`config.mk`:
```
export PLATFORM = asap7
export DESIGN_NAME = cmul_pipe
export DESIGN_NICKNAME = d
export VERILOG_FILES = /design/src/rtl/cmul_pkg.sv /design/src/rtl/cmul_rnd_sat.sv /design/src/rtl/cmul_pipe.sv
export SDC_FILE = /design/constraint.sdc
export NUM_CORES = 2
export LEC_CHECK = 0
export BUFFER_PORTS_ARGS = -buffer_cell BUFx2_ASAP7_75t_R
export CAP_MARGIN = 10
export CELL_PAD_IN_SITES_DETAIL_PLACEMENT = 0
export CELL_PAD_IN_SITES_GLOBAL_PLACEMENT = 2
export CORE_ASPECT_RATIO = 1.2
export CORE_MARGIN = 1.5
export CORE_UTILIZATION = 45
export CORNER = BC
export DETAILED_ROUTE_END_ITERATION = 6
export PLACE_DENSITY_LB_ADDON = 0.1
export SYNTH_ARGS = -nofsm -noshare
export SYNTH_HDL_FRONTEND = slang
export SYNTH_SLANG_ARGS = --single-unit
```
`constraint.sdc`:
```
# times in ps, capacitances in fF
create_clock -name clk -period 2770 [get_ports clk]
set_clock_uncertainty 20 [all_clocks]
set_input_delay 415.5 -clock clk [delete_from_list [all_inputs] [get_ports clk]]
set_output_delay 415.5 -clock clk [all_outputs]
set_load 2 [all_outputs]
```
`src/rtl/cmul_pkg.sv`:
```
// Shared definitions for the pipelined complex multiplier: pipeline depth,
// rounding constant and the generalised symmetric saturation helper.
package cmul_pkg;

    localparam int PIPE_DEPTH = 3;
    localparam int CALC_W     = 64;

    typedef logic signed [CALC_W-1:0] calc_t;

    typedef struct packed {
        calc_t value;
        logic  flag;
    } sat_res_t;

    // Half an LSB of the output format when rounding, otherwise zero (floor).
    function automatic calc_t round_const(input int frac_bits, input int round_en);
        calc_t c;
        c = '0;
        if (round_en != 0) begin
            c = calc_t'(1) <<< (frac_bits - 1);
        end
        return c;
    endfunction

    // Clamp to [-(2^(w-1)-1), +(2^(w-1)-1)]; the asymmetric minimum is remapped too.
    function automatic sat_res_t sym_sat(input calc_t x, input int w);
        calc_t    max_v;
        sat_res_t r;
        max_v = (calc_t'(1) <<< (w - 1)) - calc_t'(1);
        if (x > max_v) begin
            r.value = max_v;
            r.flag  = 1'b1;
        end else if (x < -max_v) begin
            r.value = -max_v;
            r.flag  = 1'b1;
        end else begin
            r.value = x;
            r.flag  = 1'b0;
        end
        return r;
    endfunction

endpackage

```
`src/rtl/cmul_rnd_sat.sv`:
```
// One output component: optional round-half-up, arithmetic shift by FRAC_BITS,
// symmetric saturation and clip flag. Purely combinational.
module cmul_rnd_sat
    import cmul_pkg::*;
#(
    parameter int DATA_WIDTH = 16,
    parameter int FRAC_BITS  = DATA_WIDTH - 1,
    parameter int ROUND      = 1,
    parameter int IN_WIDTH   = 2 * DATA_WIDTH + 1
) (
    input  logic signed [IN_WIDTH-1:0]   x,
    output logic signed [DATA_WIDTH-1:0] y,
    output logic                         flag
);

    localparam calc_t RND_CONST = round_const(FRAC_BITS, ROUND);

    calc_t    x_ext;
    calc_t    rounded;
    calc_t    shifted;
    sat_res_t res;
    logic     unused_hi;

    assign x_ext   = {{(CALC_W-IN_WIDTH){x[IN_WIDTH-1]}}, x};
    assign rounded = x_ext + RND_CONST;
    assign shifted = rounded >>> FRAC_BITS;
    assign res     = sym_sat(shifted, DATA_WIDTH);

    // After saturation the upper bits are pure sign extension.
    assign y         = res.value[DATA_WIDTH-1:0];
    assign flag      = res.flag;
    assign unused_hi = ^res.value[CALC_W-1:DATA_WIDTH];

endmodule

```
`src/rtl/cmul_pipe.sv`:
```
// Three-stage pipelined complex multiplier (A*B or A*conj(B)) with a single
// global advance enable, valid/ready flow control and sticky saturation flag.
module cmul_pipe
    import cmul_pkg::*;
#(
    parameter int DATA_WIDTH = 16,
    parameter int FRAC_BITS  = DATA_WIDTH - 1,
    parameter int ROUND      = 1
) (
    input  logic                         clk,
    input  logic                         rst,
    input  logic                         in_valid,
    output logic                         in_ready,
    input  logic signed [DATA_WIDTH-1:0] a_real,
    input  logic signed [DATA_WIDTH-1:0] a_imag,
    input  logic signed [DATA_WIDTH-1:0] b_real,
    input  logic signed [DATA_WIDTH-1:0] b_imag,
    input  logic                         conj,
    output logic                         out_valid,
    input  logic                         out_ready,
    output logic signed [DATA_WIDTH-1:0] y_real,
    output logic signed [DATA_WIDTH-1:0] y_imag,
    output logic                         sat,
    output logic                         sat_sticky,
    input  logic                         clr_sat
);

    localparam int W  = DATA_WIDTH;
    localparam int PW = 2 * W;
    localparam int SW = 2 * W + 1;

    logic                  en;
    logic [PIPE_DEPTH-1:0] valid_reg;

    logic signed [PW-1:0] ar_ext;
    logic signed [PW-1:0] ai_ext;
    logic signed [PW-1:0] br_ext;
    logic signed [PW-1:0] bi_ext;
    logic signed [PW-1:0] bi_eff;
    logic signed [PW-1:0] op_a      [4];
    logic signed [PW-1:0] op_b      [4];
    logic signed [PW-1:0] prod_next [4];
    logic signed [PW-1:0] prod_reg  [4];

    logic signed [SW-1:0] sum_next  [2];
    logic signed [SW-1:0] sum_reg   [2];

    logic signed [W-1:0]  y_next    [2];
    logic signed [W-1:0]  y_reg     [2];
    logic [1:0]           flag_next;
    logic                 sat_reg;
    logic                 sat_sticky_reg;

    assign en       = !valid_reg[PIPE_DEPTH-1] || out_ready;
    assign in_ready = en;

    // Operands are widened to 2W before negation so -(-2^(W-1)) cannot wrap.
    assign ar_ext = {{W{a_real[W-1]}}, a_real};
    assign ai_ext = {{W{a_imag[W-1]}}, a_imag};
    assign br_ext = {{W{b_real[W-1]}}, b_real};
    assign bi_ext = {{W{b_imag[W-1]}}, b_imag};
    assign bi_eff = conj ? -bi_ext : bi_ext;

    // Product order: ar*br, ai*bi, ar*bi, ai*br
    assign op_a[0] = ar_ext;
    assign op_b[0] = br_ext;
    assign op_a[1] = ai_ext;
    assign op_b[1] = bi_eff;
    assign op_a[2] = ar_ext;
    assign op_b[2] = bi_eff;
    assign op_a[3] = ai_ext;
    assign op_b[3] = br_ext;

    generate
        for (genvar gi = 0; gi < 4; gi++) begin : g_prod
            assign prod_next[gi] = op_a[gi] * op_b[gi];

            always_ff @(posedge clk or posedge rst) begin
                if (rst) begin
                    prod_reg[gi] <= '0;
                end else if (en) begin
                    prod_reg[gi] <= prod_next[gi];
                end
            end
        end
    endgenerate

    assign sum_next[0] = {prod_reg[0][PW-1], prod_reg[0]} - {prod_reg[1][PW-1], prod_reg[1]};
    assign sum_next[1] = {prod_reg[2][PW-1], prod_reg[2]} + {prod_reg[3][PW-1], prod_reg[3]};

    generate
        for (genvar gi = 0; gi < 2; gi++) begin : g_comp
            always_ff @(posedge clk or posedge rst) begin
                if (rst) begin
                    sum_reg[gi] <= '0;
                end else if (en) begin
                    sum_reg[gi] <= sum_next[gi];
                end
            end

            cmul_rnd_sat #(
                .DATA_WIDTH (W),
                .FRAC_BITS  (FRAC_BITS),
                .ROUND      (ROUND),
                .IN_WIDTH   (SW)
            ) u_rnd_sat (
                .x    (sum_reg[gi]),
                .y    (y_next[gi]),
                .flag (flag_next[gi])
            );

            always_ff @(posedge clk or posedge rst) begin
                if (rst) begin
                    y_reg[gi] <= '0;
                end else if (en) begin
                    y_reg[gi] <= y_next[gi];
                end
            end
        end
    endgenerate

    // Valid chain; sat is qualified so bubbles never carry a stray flag.
    always_ff @(posedge clk or posedge rst) begin
        if (rst) begin
            valid_reg <= '0;
            sat_reg   <= 1'b0;
        end else if (en) begin
            valid_reg <= {valid_reg[PIPE_DEPTH-2:0], in_valid};
            sat_reg   <= valid_reg[PIPE_DEPTH-2] && (|flag_next);
        end
    end

    always_ff @(posedge clk or posedge rst) begin
        if (rst) begin
            sat_sticky_reg <= 1'b0;
        end else if (valid_reg[PIPE_DEPTH-1] && out_ready && sat_reg) begin
            sat_sticky_reg <= 1'b1;
        end else if (clr_sat) begin
            sat_sticky_reg <= 1'b0;
        end
    end

    assign out_valid  = valid_reg[PIPE_DEPTH-1];
    assign y_real     = y_reg[0];
    assign y_imag     = y_reg[1];
    assign sat        = sat_reg;
    assign sat_sticky = sat_sticky_reg;

endmodule
```
==> results.tsv <==
metric	value	unit
route.m3.wl	9320	um
tritoncts	built	
routedWlPerCell	2.53	um
startpoint	b_imag[0]	
synth_area	723	sq um
whs_endpoint	y_real[11]	
vias	48100	
max_freq	727	MHz
holdBufCountCts	0	
synthToLayoutAreaGrowth	2.15	%
tightest_slew	254	ps
drive_gt1_share	36.6	%
yosysSeqAreaShare	10.6	%
nets	7440	
slowest_delay	119	ps
clk_pin_slew	15	ps
overflow	0	
hold_viol_final	0	
layout_common_cells	1645 x INVx1, 1051 x AND2x2, 945 x FAx1, 459 x XNOR2x2, 272 x NOR2x1	
firstDrtPassIters	4	
hp-start	y_real[11]	
routedLengthm2	6720	um
die_x	39.6	um
antenna_left	0	
start_kind	primary input	
drc	0	
postSynthCellCount	6386	
outcome	completed	
drt_iter0_drc	1099	
arrival	1402	ps
final_common_cell	INVx1	
required	2796	ps
slew_headroom	20.5	%
regToRegStartpoint	sum_reg[49]	
clk_latency	63	ps
die_h	46.9	um
critPathKind	primary input to register	
cts_resized	0	
rows	162	
cts_made_buffers	14	
critPathMaxFanout	42	
wl	17300	um
ys_types	40	
num_antenna_cells	0	
grt_pass1_vias	46100	
htreeDepth	1	
core_area	1600	sq um
drv_slew	0	
groute.usage.overall	11.3	%
clock-sinks	203	
critPathCaptureType	register	
wl_m4	1110	um
whs_path_depth	1	
portBuffers	105	
setup_violations	0	
period_share	49.7	%
yosysWarningCount	1	
via_per_inst	7.04	
fin_crit	1376	ps
ys.flop_type	DFFASRHQNx1	
grt_start_max_net_pins	94	
fp.dieArea	1860	sq um
clk_path_buf_depth	3	
place_congestion	0.580	
r2r.worst_path.cells	13	
post_cts.repair.setup_buffers	0	
synthArstFlopShare	100	%
tns	0	ps
rsz0062_at_grt	false	
start_util	45.2	%
dpl.hpwl	13600	um
largest_register_ff_count	128	
rrSetupSlack	2331	ps
synth-seq-cells	203	
io_pins	106	
cts_root_buffer	BUFx16f	
hold_class	register to register	
crit_slowest_cell	FAx1	
cap_violations	0	
syn_area_per_cell	0.113	sq um
r2r_end	sat	
grt_pass1_wl	26600	um
## kinds of logic after synthesis
family                   synth area share, %
AO/OA/AOI/OAI                           9.49
XOR/XNOR                                14.6
adder cells (fa/ha/maj)                 29.8
buffers and inverters                   13.2
flip-flops                              10.6
other                                0.00605
AND/OR/NAND/NOR                         22.3
## per-layer routing
layer / track usage (%) / vias up
M1: - / 16500
M2: 27.0 / 29600
M3: 25.3 / 1923
M4: 1.22 / 107
M5: 0.760 / 2
M6: 0 / 0
M7: 0 / -
## worst max path at each step
stage	to	slack [ps]
2_1_floorplan	prod_reg[94]	1498
3_3_place_gp	prod_reg[95]	1353
3_5_place_dp	prod_reg[95]	1347
4_1_cts	prod_reg[95]	1423
5_1_grt	prod_reg[95]	1367
6_report	prod_reg[95]	1394
## final cells by class
cell class,instances,area (sq um)
well taps,406,11.8
repair buffers,134,10.4
fillers,9106,861
clock inverters,6,1.34
flip-flops and latches,203,77.0
tie cells,203,8.88
inverters,1647,72.1
multi-input cells,4222,551
clock buffers,16,6.08
## through the flow
step | std cells | util (%) | hold slack, ps | instance area (sq um) | worst slack, ps
2_1_floorplan | 6588 | - | 16.9 | 732 | 1498
3_3_place_gp | 6815 | 45.7 | 18.6 | 731 | 1353
3_5_place_dp | 6815 | 45.7 | 18.7 | 731 | 1347
4_1_cts | 6837 | 46.2 | 19.0 | 739 | 1423
5_1_grt | 6837 | 46.2 | 19.9 | 739 | 1367
6_report | 6837 | 46.2 | 18.6 | 739 | 1394
## critical path: cells and delay by family
kind | cells | cell delay (ps)
AO/OA/AOI/OAI | 9 | 197
buffers and inverters | 7 | 187
XOR/XNOR | 2 | 54
adder cells (fa/ha/maj) | 7 | 341
AND/OR/NAND/NOR | 5 | 157
## cells in the mapped netlist, types with 22 or more instances
cell type    instances  area [sq um]
OR3x1               72          6.30
AND2x2            1051          91.9
INVx1             1647          72.0
BUFx2              310          22.6
OR2x2               75          6.56
OA211x2             55          6.42
DFFASRHQNx1        203          77.0
NAND2x1            187          16.4
XOR2x2             201          32.2
AND3x1             115          10.1
AND4x1              22          2.25
AO221x1             23          3.35
FAx1               945           193
OA21x2             140          14.3
MAJx2              170          22.3
OAI21x1             32          3.73
NOR2x1             273          23.9
XNOR2x2            459          73.6
AOI21x1             78          9.10
AO21x1             198          17.3
Power is left out: the tool's default activity adds up to more than one toggle a clock period on the data nets, which glitch-free logic cannot reach.
